<file path="config.mk">
export PLATFORM = ihp-sg13g2
export DESIGN_NAME = countdown_timer
export DESIGN_NICKNAME = d
export VERILOG_FILES = /design/src/rtl/countdown_timer_pkg.sv /design/src/rtl/countdown_timer_down_count_reg.sv /design/src/rtl/countdown_timer.sv
export SDC_FILE = /design/constraint.sdc
export NUM_CORES = 1
export LEC_CHECK = 0
export ABC_AREA = 1
export BUFFER_PORTS_ARGS = -buffer_cell sg13g2_buf_4
export CAP_MARGIN = 20
export CELL_PAD_IN_SITES_DETAIL_PLACEMENT = 1
export CELL_PAD_IN_SITES_GLOBAL_PLACEMENT = 2
export CORE_AREA = 25 25 88 91
export CTS_BUF_LIST = sg13g2_buf_4
export DETAILED_ROUTE_END_ITERATION = 8
export DIE_AREA = 0 0 113 116
export PLACE_DENSITY = 0.72
export SYNTH_ARGS = -nofsm -noshare
export SYNTH_HDL_FRONTEND = slang
export SYNTH_SLANG_ARGS = --single-unit
</file>
<file path="constraint.sdc">
create_clock -name clk -period 1.15 [get_ports clk]
set_clock_uncertainty 0.1 [all_clocks]
set_input_delay 0.0575 -clock clk [delete_from_list [all_inputs] [get_ports clk]]
set_output_delay 0.0575 -clock clk [all_outputs]
set_load 0.03 [all_outputs]
</file>
<file path="src/rtl/countdown_timer_pkg.sv">
// Shared types and defaults for the countdown timer.
package countdown_timer_pkg;

    localparam int unsigned WIDTH_DEFAULT = 5;

    typedef enum logic [1:0] {
        IDLE = 2'd0,
        RUN  = 2'd1,
        DONE = 2'd2
    } state_t;

endpackage

</file>
<file path="src/rtl/countdown_timer_down_count_reg.sv">
// Down-counter register with clear, parallel load and non-wrapping decrement.
module down_count_reg
    import countdown_timer_pkg::*;
#(
    parameter int unsigned WIDTH = WIDTH_DEFAULT
) (
    input  logic             clk,
    input  logic             rst,
    input  logic             clr,
    input  logic             load,
    input  logic             dec,
    input  logic [WIDTH-1:0] load_val,
    output logic [WIDTH-1:0] count,
    output logic             is_zero,
    output logic             is_one
);

    assign is_zero = (count == '0);
    assign is_one  = (count == WIDTH'(1));

    // Priority: clear, then load, then decrement; decrement saturates at zero.
    always_ff @(posedge clk or negedge rst) begin
        if (!rst) begin
            count <= '0;
        end else if (clr) begin
            count <= '0;
        end else if (load) begin
            count <= load_val;
        end else if (dec && !is_zero) begin
            count <= count - WIDTH'(1);
        end
    end

endmodule

</file>
<file path="src/rtl/countdown_timer.sv">
// Countdown timer: loads a value on start, decrements on tick, pulses done at zero.
module countdown_timer
    import countdown_timer_pkg::*;
#(
    parameter int unsigned WIDTH = WIDTH_DEFAULT
) (
    input  logic             clk,
    input  logic             rst,
    input  logic             start,
    input  logic [WIDTH-1:0] load_val,
    input  logic             tick,
    input  logic             abort,
    output logic [WIDTH-1:0] count,
    output logic             busy,
    output logic             done
);

    state_t state;
    state_t state_next;
    logic   cnt_clr;
    logic   cnt_load;
    logic   cnt_dec;
    logic   cnt_is_zero;
    logic   cnt_is_one;

    down_count_reg #(
        .WIDTH(WIDTH)
    ) u_down_count_reg (
        .clk     (clk),
        .rst     (rst),
        .clr     (cnt_clr),
        .load    (cnt_load),
        .dec     (cnt_dec),
        .load_val(load_val),
        .count   (count),
        .is_zero (cnt_is_zero),
        .is_one  (cnt_is_one)
    );

    always_ff @(posedge clk or negedge rst) begin
        if (!rst) begin
            state <= IDLE;
            done  <= 1'b0;
        end else begin
            state <= state_next;
            done  <= (state_next == DONE);
        end
    end

    always_comb begin
        state_next = state;
        cnt_clr    = 1'b0;
        cnt_load   = 1'b0;
        cnt_dec    = 1'b0;
        case (state)
            IDLE: begin
                // A zero load skips RUN entirely; count is already zero here.
                if (start && !abort) begin
                    if (load_val == '0) begin
                        state_next = DONE;
                    end else begin
                        cnt_load   = 1'b1;
                        state_next = RUN;
                    end
                end
            end
            RUN: begin
                if (abort) begin
                    cnt_clr    = 1'b1;
                    state_next = IDLE;
                end else if (tick && !cnt_is_zero) begin
                    cnt_dec = 1'b1;
                    if (cnt_is_one) begin
                        state_next = DONE;
                    end
                end
            end
            DONE: begin
                state_next = IDLE;
            end
            default: begin
                cnt_clr    = 1'b1;
                state_next = IDLE;
            end
        endcase
    end

    assign busy = (state == RUN);

endmodule

</file>
==> results.md, run 1 <==
* Total power at 0.00124 W
* Crit path launch type: flop
* WP buf/inv at 1
* Core Region at 0.00401 mm²
* Pre-CTS setup slack at 0.0497 ns
* Max-cap violations at 0
* Logic pwr share at 0.492
* Area after DPL at 0.00122 mm²
* First-pass GRT wire length at 3950 µm
* Final max-slew violation count at 0
* Main combinational cell family by area after synthesis: simple AND/OR/NAND/NOR gates
* Via count at 560
* Tot GR Track Use at 0.0283
* Die extent in x at 113 µm
* Worst-path cell with the longest stage delay: dfrbpq_1
* Initial Utilization at 0.232
* Synth Net Count at 86
* Total Wirelength at 2460 µm
* CP top delay family: simple AND/OR/NAND/NOR gates
* # IOs at 17
* Setup Crit Path Kind: reg2reg
* Placed Instances at 99
* Post-Layout Inst Area at 0.00130 mm²
* Sink Count at 7
* Share of power burned in registers at 0.383
* GP Congestion at 0.502
* Net Sw Power at 0.000449 W
* Max-fanout violation count at 0
* Post-detailed-route wirelength per cell at 23.0 µm
* Worst-Skew Late Latency at 0.16 ns
* Metal2 Track Usage GR at 0.0767
* Share of cells above drive strength 1 at 0.318
* Dpl hpwl at 2090 µm
* Simple-gate share of the synthesized area at 0.480
* Post-route DRC at 0
* Worst path arrival time at 0.97 ns
* CP Max Fanout at 5
* Top post-synthesis cells by area: dfrbpq_1, nand2_1, nand3_1
* Critical path cell sequence: inv_4, nor2_2, nand2_2, nor2b_1, nand2_2, a21oi_2, nand2_1, nand2_1
* Leak pwr at 165 nW
* Req. time, crit path at 1.09 ns
* Syn Area/Cell at 12.2 µm²
* Deepest clock path buffer count at 2
* Fmax at 976 MHz
* Clock period minus worst slack at 1.02 ns
* Post-synthesis compound-gate area fraction at 0.0702
* Remaining antenna violation count at 0
* Gr ovfl total at 0
* Metal3 GRT Util at 0.0403
* Hold Crit Class: in2async
* Multi-input logic area at 530 µm²
* Final setup viols at 0
* Slew HR at 0.920
* Syn Inst Count at 76
* Initial antenna violation count at 0
* Clk slew on worst S/H paths at 0.03 ns
* Clock share of power at 0.125
* Slew @ Worst Pin at 0.201 ns
* Setup slack after layout at 0.126 ns
* Non-filler instance count after layout at 107
* Count of different cell masters after synthesis at 17
* Iteration-0 DRC Markers at 22
* Buffers on Ports at 16
* Root buf cell: buf_4
* Post-synthesis sequential area ratio at 0.368
* Fin crit share at 0.891
* Cell Pwr Density at 955 mW/mm²
* Drt first pass iters at 3
* Area leader, netlist: dfrbpq_1
* GR Layer Usage Metal4 at 0
* CTS tree: built
* Register area at 343 µm²
* Synthesis-to-layout area growth at 39.4%
* Yosys Warn Count at 1
* Layer with the highest usage: Metal2
* Slowest cell delay on critical path at 0.21 ns
* Antenna Cells at 0
* Die Ht at 116 µm
* Die ar. at 0.0131 mm²
* Synth top area share at 0.368
* Endpoint type of the worst setup path: flop
* XOR/XNOR share of the synthesized area at 0.0156
* #FFs+latches synth at 7
* Drt via density at 5.23
* Pint at 0.000790 W
* VDD IR-drop max at 0.00356 V
* H-tree depth at 1
* # Taps at 0
* Vias in the first global route at 603
* Fraction of synthesized area in multiplexers at 0
* Final Net Count at 118
* Final Hold Fails at 0
* Filler cell count at 316
* Post-Syn Area at 931 µm²
* TritonCTS Buffers at 3
* Largest net degree at the start of global routing at 9
* Status: completed
* Net Sw Frac at 0.362
* Row count at 17
logic make-up after synthesis:
kind of cell | Yosys count
AND/OR/NAND/NOR | 53
buffers and inverters | 9
flip-flops | 7
AO/OA/AOI/OAI | 6
XOR/XNOR | 1
registers in the layout (all words and copies together) (netlist names):
name and flops:
state 2, u_down_count_reg.count 5
metal layers:
metal	wire length [µm]	vias to the layer above
Metal5	0	-
Metal4	2	0
Metal3	1070	2
Metal2	1390	250
Metal1	-	308
placed cells by master, fill, tap and decap left out:
cell type | netlist | layout
a21oi_1 | 1 | 1
a21oi_2 | 2 | 2
buf_1 | 0 | 10
buf_2 | 0 | 1
buf_4 | 0 | 19
dfrbpq_1 | 7 | 7
inv_1 | 6 | 7
inv_2 | 1 | 1
inv_4 | 2 | 2
nand2_1 | 27 | 26
nand2_2 | 2 | 3
nand2b_1 | 1 | 1
nand2b_2 | 1 | 1
nand3_1 | 12 | 12
nand4_1 | 1 | 1
nor2_1 | 3 | 3
nor2_2 | 5 | 5
nor2b_1 | 1 | 1
o21ai_1 | 3 | 3
xnor2_1 | 1 | 1
repair_timing:
| action | in CTS | in global routing |
|---|---|---|
| setup buffers | 0 | 4 |
| hold buffers | 0 | 0 |
| gates resized for setup | 0 | 1 |
| setup endpoints to repair | 0 | 5 |
worst reg2reg max path: cells and delay by family (launching register included):
family                 cells  stage delay, ns
flip-flops                 1            0.21
AO/OA/AOI/OAI              1            0.12
buffers and inverters      1            0.04
AND/OR/NAND/NOR            6            0.43
metrics by stage:
step	hold slack (ns)	TNS (ns)	utilization
final	0.00615	0	0.324
after global routing	0.0101	-0.00168	0.324
after CTS	0.00743	0	0.315
after detailed placement	0.174	0	0.303
after global placement	0.173	0	0.303
after floorplan	0.0545	0	-
cell type report:
type / instances / share of cell area
Multi-Input combinational cell: 60 / 0.408
Clock inverter: 1 / 0.00420
Sequential cell: 7 / 0.264
Timing Repair Buffer: 27 / 0.242
Clock buffer: 3 / 0.0336
Inverter: 9 / 0.0476
synth_stat cells, drive strengths merged:
| cell | instances |
|---|---|
| xnor2 | 1 |
| dfrbpq | 7 |
| nand2 | 29 |
| o21ai | 3 |
| inv | 9 |
| nand2b | 2 |
| nand3 | 12 |
| nand4 | 1 |
| nor2b | 1 |
| a21oi | 3 |
| nor2 | 8 |
final timing paths:
check                                     startpoint                   endpoint  slack, ns  cells after the start
max                                         state[0]  u_down_count_reg.count[2]       0.13                      8
min reg2reg                u_down_count_reg.count[4]  u_down_count_reg.count[4]       0.24                      2
max in group asynchronous                        rst  u_down_count_reg.count[2]       0.92                      1
min                                              rst  u_down_count_reg.count[0]      0.006                      1
min in group clk                               abort                   state[0]       0.04                      4
max reg2reg                                 state[0]  u_down_count_reg.count[2]       0.13                      8
power by group through the flow:
stage / Combinational, W / Clock [W] / Sequential (W)
2_1_floorplan: 0.000263 / 0 / 0.000565
3_3_place_gp: 0.000608 / 0 / 0.000476
3_5_place_dp: 0.000611 / 0 / 0.000479
4_1_cts: 0.000618 / 0.000158 / 0.000476
5_1_grt: 0.000682 / 0.000168 / 0.000480
6_report: 0.000610 / 0.000155 / 0.000474
No activity file was read; power rests on OpenSTA's default activity.
==> run 2: changes to the inputs <==
Settings changed: GPL_TIMING_DRIVEN set to 0.
==> run 2 against run 1 <==
First-iteration DRC count fell by 32%. Non-clock buffer count did not move. Flip-flop and latch count unchanged. Sequential share of layout area decreased by 0.18 points. Power decreased by 2.0%. Die area stayed put. Critical path type unchanged. Critical endpoint is now u_down_count_reg.count[0].
==> results.md, run 2 (same netlist as run 1, synthesis figures left out) <==
* Metal3 WL at 1040 µm
* Final max-slew violation count at 0
* Endpoint type of the worst setup path: flop
* Root buf cell: buf_4
* Hold_ws at 0.00759 ns
* Biggest regs: u_down_count_reg.count: 5 flops, state: 2 flops
* Drt first pass iters at 4
* # IOs at 17
* Largest net degree at the start of global routing at 9
* Worst reg2reg startpoint: state[1]
* Core Region at 0.00401 mm²
* Final setup viols at 0
* First-pass GRT wire length at 3710 µm
* Total Wirelength at 2390 µm
* Req. time, crit path at 1.10 ns
* Tot GR Track Use at 0.0265
* Remaining antenna violation count at 0
* Critical path cell sequence: nand2b_2, nor2_2, nand2_2, buf_1, nand3_1, nand2_1, nand2_1, nand2_1
* CP top delay family: simple AND/OR/NAND/NOR gates
* Clock period minus worst slack at 1.04 ns
* Dpl hpwl at 1920 µm
* H-tree depth at 1
* Max-cap violations at 0
* Metal4 WL post-DR at 31 µm
* Die extent in x at 113 µm
* Worst setup path startpoint: state[1]
* Worst-path cell with the longest stage delay: dfrbpq_1
* Via count at 582
* Final Hold Fails at 0
* Leak pwr at 164 nW
* VDD IR-drop max at 0.00893 V
* Fin crit share at 0.909
* Crit path launch type: flop
* Max-fanout violation count at 0
* Cell Pwr Density at 929 mW/mm²
* Initial Utilization at 0.232
* Slew @ Worst Pin at 0.247 ns
* Worst reg2reg setup slack at 0.11 ns
* Post-route DRC at 0
* Die Ht at 116 µm
* TritonCTS Buffers at 3
* Worst-Skew Late Latency at 0.16 ns
* Most frequent cells in the layout: nand2_1, buf_4, nand3_1
* Largest Register: u_down_count_reg.count
* Share of cells above drive strength 1 at 0.318
* GP Congestion at 0.502
* Critical Path Most Common Cell: nand2_1
* RSZ-0062 raised after global routing: false
* FF-to-FF End: u_down_count_reg.count[0]
* Worst path arrival time at 0.99 ns
* Status: completed
* Setup Crit Path Kind: reg2reg
* Vias in the first global route at 601
* Max reg flops at 5
* CTS tree: built
* Routed Metal2 length at 1320 µm
* Clk slew on worst S/H paths at 0.03 ns
* Iteration-0 DRC Markers at 15
* Post-detailed-route wirelength per cell at 22.4 µm
* Worst-case reg-to-reg path depth at 8
* Row count at 17
* Gr ovfl total at 0
* Slowest cell delay on critical path at 0.20 ns
* Hold Crit Class: in2async
* Most common cell after layout, fill and taps aside: nand2_1
* Buffers on Ports at 16
* Antenna Cells at 0
* Initial antenna violation count at 0
* Deepest clock path buffer count at 2
* Final Net Count at 118
* Drt via density at 5.44
* # Taps at 0
* WP buf/inv at 1
* Slew HR at 0.902
* CP Max Fanout at 8
* Fmax at 957 MHz
* Final setup TNS at 0 ns
* Synthesis-to-layout area growth at 40.4%
* Die ar. at 0.0131 mm²
* Sink Count at 7
[run 2: cell types whose count changed in the layout (fill, tap and decap cells not counted)]
cell | previous run | this run
buf_1 | 10 | 9
dlygate4sd3_1 | 0 | 1
[run 2: repair_timing]
| action | CTS | global route |
|---|---|---|
| gates resized for setup | 0 | 1 |
| setup buffers | 0 | 10 |
| hold buffers | 1 | 0 |
| endpoints found under the setup margin | 0 | 5 |
| hold endpoints to repair | 1 | 0 |
[run 2: worst max path at each step]
stage | to | cells past startpoint
floorplan | u_down_count_reg.count[1] | 7
global placement | u_down_count_reg.count[1] | 6
detailed placement | u_down_count_reg.count[1] | 6
CTS | u_down_count_reg.count[1] | 8
global route | u_down_count_reg.count[0] | 8
finish | u_down_count_reg.count[0] | 8
[run 2: worst register-to-register path, stage delays in order (launching register included)]
cell and delay, ns:
dfrbpq_1 0.20, nand2b_2 0.13, nor2_2 0.11, nand2_2 0.13, buf_1 0.10, nand3_1 0.04
nand2_1 0.05, nand2_1 0.04, nand2_1 0.04
[run 2: stage by stage]
stage | cells | setup slack [ns] | instance area [µm²] | total power (W) | utilization
finish | 107 | 0.105 | 1310 | 0.00121 | 0.326
global route | 107 | 0.0223 | 1310 | 0.00130 | 0.326
CTS | 97 | 0.0103 | 1230 | 0.00119 | 0.306
detailed placement | 92 | 0.0207 | 1160 | 0.00103 | 0.290
global placement | 92 | 0.0261 | 1160 | 0.00102 | 0.290
floorplan | 76 | 0.0259 | 931 | 0.000828 | -
[run 2: where the power goes]
group | switching [W] | internal [W]
registers | 0.0000694 | 0.000443
logic | 0.000306 | 0.000237
clock network | 0.0000601 | 0.0000978
[run 2: per-layer routing]
metal | global-route usage | share of wire | vias to the layer above
Metal1 | - | - | 309
Metal2 | 0.0686 | 0.55 | 267
Metal3 | 0.0400 | 0.43 | 6
Metal4 | 0 | 0.013 | 0
Metal5 | 0 | 0 | -
[run 2: layout make-up]
type	count	area, µm²
fill	313	2700
multi-input combinational	60	530
sequential	7	343
timing repair buffer	27	323
inverter	9	61.7
clock buffer	3	43.5
clock inverter	1	5.44
==> run 3: changes to the inputs <==
Settings changed: PLACE_DENSITY 0.72 to 0.75, SYNTH_HIERARCHICAL set to 1.
==> run 3 against run 2 <==
Clock power about the same. Worst hold slack gained 0.0054 ns. Clock-buffer cell count unchanged. Critical endpoint is now u_down_count_reg/count[0]. Design area increased by 2.4%. Combinational power grew 5.9%. Power grew 2.5%. Global-route usage is 0.18 points lower. Flip-flop and latch count did not move. Die area is the same. Critical path depth shrank 1. Largest power group unchanged.
==> results.md, run 3 <==
* Req. time, crit path at 1.07 ns
* Yosys Warn Count at 4
* Critical Path Most Common Cell: nand2_2
* Placed Instances at 97
* Fmax at 947 MHz
* Biggest regs: u_down_count_reg/count: 5 flops, state: 2 flops
* Area after DPL at 0.00120 mm²
* Max-fanout violation count at 0
* Share of cells above drive strength 1 at 0.394
* Worst-path cell with the longest stage delay: dfrbpq_2
* Non-filler instance count after layout at 109
* # IOs at 17
* TritonCTS Buffers at 3
* Total Wirelength at 2230 µm
* Vias in the first global route at 575
* GP Congestion at 0.467
* Post-Syn Area at 971 µm²
* Post-Layout Inst Area at 0.00134 mm²
* Slowest cell delay on critical path at 0.20 ns
* Core Region at 0.00401 mm²
* Via count at 536
* Post-route DRC at 0
* Most frequent cells in the layout: nand2_1, buf_4, inv_1
* Root buf cell: buf_4
* Dpl hpwl at 1890 µm
* VDD IR-drop max at 0.00564 V
* CP top delay family: simple AND/OR/NAND/NOR gates
* Synthesis-to-layout area growth at 37.8%
* Final Net Count at 120
* Row count at 17
* Clock period minus worst slack at 1.06 ns
* CP Max Fanout at 8
* H-tree depth at 1
* Final core utilization at 0.333
* Largest net degree at the start of global routing at 9
* Final Hold Fails at 0
* Sink Count at 7
* CTS tree: built
* WP buf/inv at 1
* Syn Area/Cell at 12.0 µm²
* Gr ovfl total at 0
* Fraction of synthesized area in multiplexers at 0
* Synth top area share at 0.353
* # Taps at 0
* Post-synthesis compound-gate area fraction at 0.105
* Most frequent cell after synthesis: nand2_1
* Post-detailed-route wirelength per cell at 20.4 µm
* Cell Pwr Density at 930 mW/mm²
* Die Ht at 116 µm
* Syn Inst Count at 81
* Max reg flops at 5
* Critical path cell sequence: nor2_2, nand3_1, inv_1, nor4_2, nand2_2, nand2_2, o21ai_1
* Initial Utilization at 0.242
* Largest Register: u_down_count_reg/count
* Final setup TNS at 0 ns
* #FFs+latches synth at 7
* Max-cap violations at 0
* Hold_ws at 0.0130 ns
* Final setup viols at 0
* Deepest clock path buffer count at 2
* Post-synth top cells: nand2_1, inv_1, nand3_1
* Main combinational cell family by area after synthesis: simple AND/OR/NAND/NOR gates
* Drt via density at 4.92
* Fin crit share at 0.918
* Drt first pass iters at 4
* Iteration-0 DRC Markers at 17
* Worst reg2reg setup slack at 0.09 ns
* Most common flop cell mapped by yosys: dfrbpq_1
* Slew @ Worst Pin at 0.155 ns
* Worst-Skew Late Latency at 0.16 ns
* Area leader, netlist: dfrbpq_1
* Endpoint type of the worst setup path: flop
* Tot GR Track Use at 0.0247
* Most common cell after layout, fill and taps aside: nand2_1
* Status: completed
* Worst path arrival time at 0.98 ns
* Count of different cell masters after synthesis at 16
* Crit path launch type: flop
* Initial antenna violation count at 0
* Die extent in x at 113 µm
* Hold Crit Class: in2async
* Top post-synthesis cells by area: dfrbpq_1, nand2_1, nand3_1
* Slew HR at 0.938
* XOR/XNOR share of the synthesized area at 0
* Remaining antenna violation count at 0
* Leak pwr at 162 nW
* Antenna Cells at 0
* Die ar. at 0.0131 mm²
* Simple-gate share of the synthesized area at 0.430
* Synth Net Count at 91
* Setup Crit Path Kind: reg2reg
* Post-synthesis sequential area ratio at 0.353
* RSZ-0062 raised after global routing: false
* Clk slew on worst S/H paths at 0.03 ns
* First-pass GRT wire length at 3540 µm
* Buffers on Ports at 16
* Final max-slew violation count at 0
## run 3: stage by stage
| stage | total power (W) | worst slack (ns) |
|---|---|---|
| 6_report | 0.00124 | 0.0944 |
| 4_1_cts | 0.00121 | 0.00615 |
| 3_5_place_dp | 0.00103 | -0.0569 |
| 5_1_grt | 0.00134 | 0.00172 |
| 3_3_place_gp | 0.00102 | -0.0296 |
| 2_1_floorplan | 0.000827 | 0.0000209 |
## run 3: kinds of logic (layout without fill, tap and decap cells)
family / after synthesis / count (layout)
compound gates: 10 / 10
buf+inv: 16 / 44
flops: 7 / 7
simple gates: 48 / 48
## run 3: cell type report
cell class              instances  area (µm²)
clock buffers                   3        43.5
clock inverters                 1        5.44
fillers                       321        2670
inverters                      16         111
multi-input cells              58         533
flip-flops and latches          7         354
repair buffers                 24         290
## run 3: per-layer routing
| metal | GRT usage | up-vias | wire [µm] | part of all wire |
|---|---|---|---|---|
| Metal1 | - | 313 | - | - |
| Metal3 | 0.0350 | 2 | 893 | 0.40 |
| Metal5 | 0 | - | 0 | 0 |
| Metal4 | 0 | 0 | 15 | 0.0067 |
| Metal2 | 0.0668 | 221 | 1320 | 0.59 |
## run 3: worst paths after layout
kind                                                start                         to  cells past startpoint
worst min register to register  u_down_count_reg/count[4]  u_down_count_reg/count[4]                      2
max in group asynchronous                             rst                   state[0]                      1
worst min-delay path                                  rst  u_down_count_reg/count[1]                      1
min in group clk                                    start                   state[1]                      5
worst max-delay path            u_down_count_reg/count[2]  u_down_count_reg/count[0]                      7
worst max register to register  u_down_count_reg/count[2]  u_down_count_reg/count[0]                      7
## run 3: what timing repair did
action	4_1_cts	5_1_grt
resized for setup	3	6
endpoints found under the setup margin	5	5
gates cloned	0	0
pin swaps	2	7
hold buffers	0	0
setup buffers	2	7
## run 3: worst reg2reg max path, stage delays in order, from the launching register on
cell and delay, ns:
dfrbpq_2 0.20, nor2_2 0.08, nand3_1 0.12, inv_1 0.07, nor4_2 0.05, nand2_2 0.04
nand2_2 0.12, o21ai_1 0.13
## run 3: power breakdown
group          internal [W]  switching [W]
Combinational      0.000254       0.000321
Clock             0.0000978      0.0000567
Sequential         0.000464      0.0000507
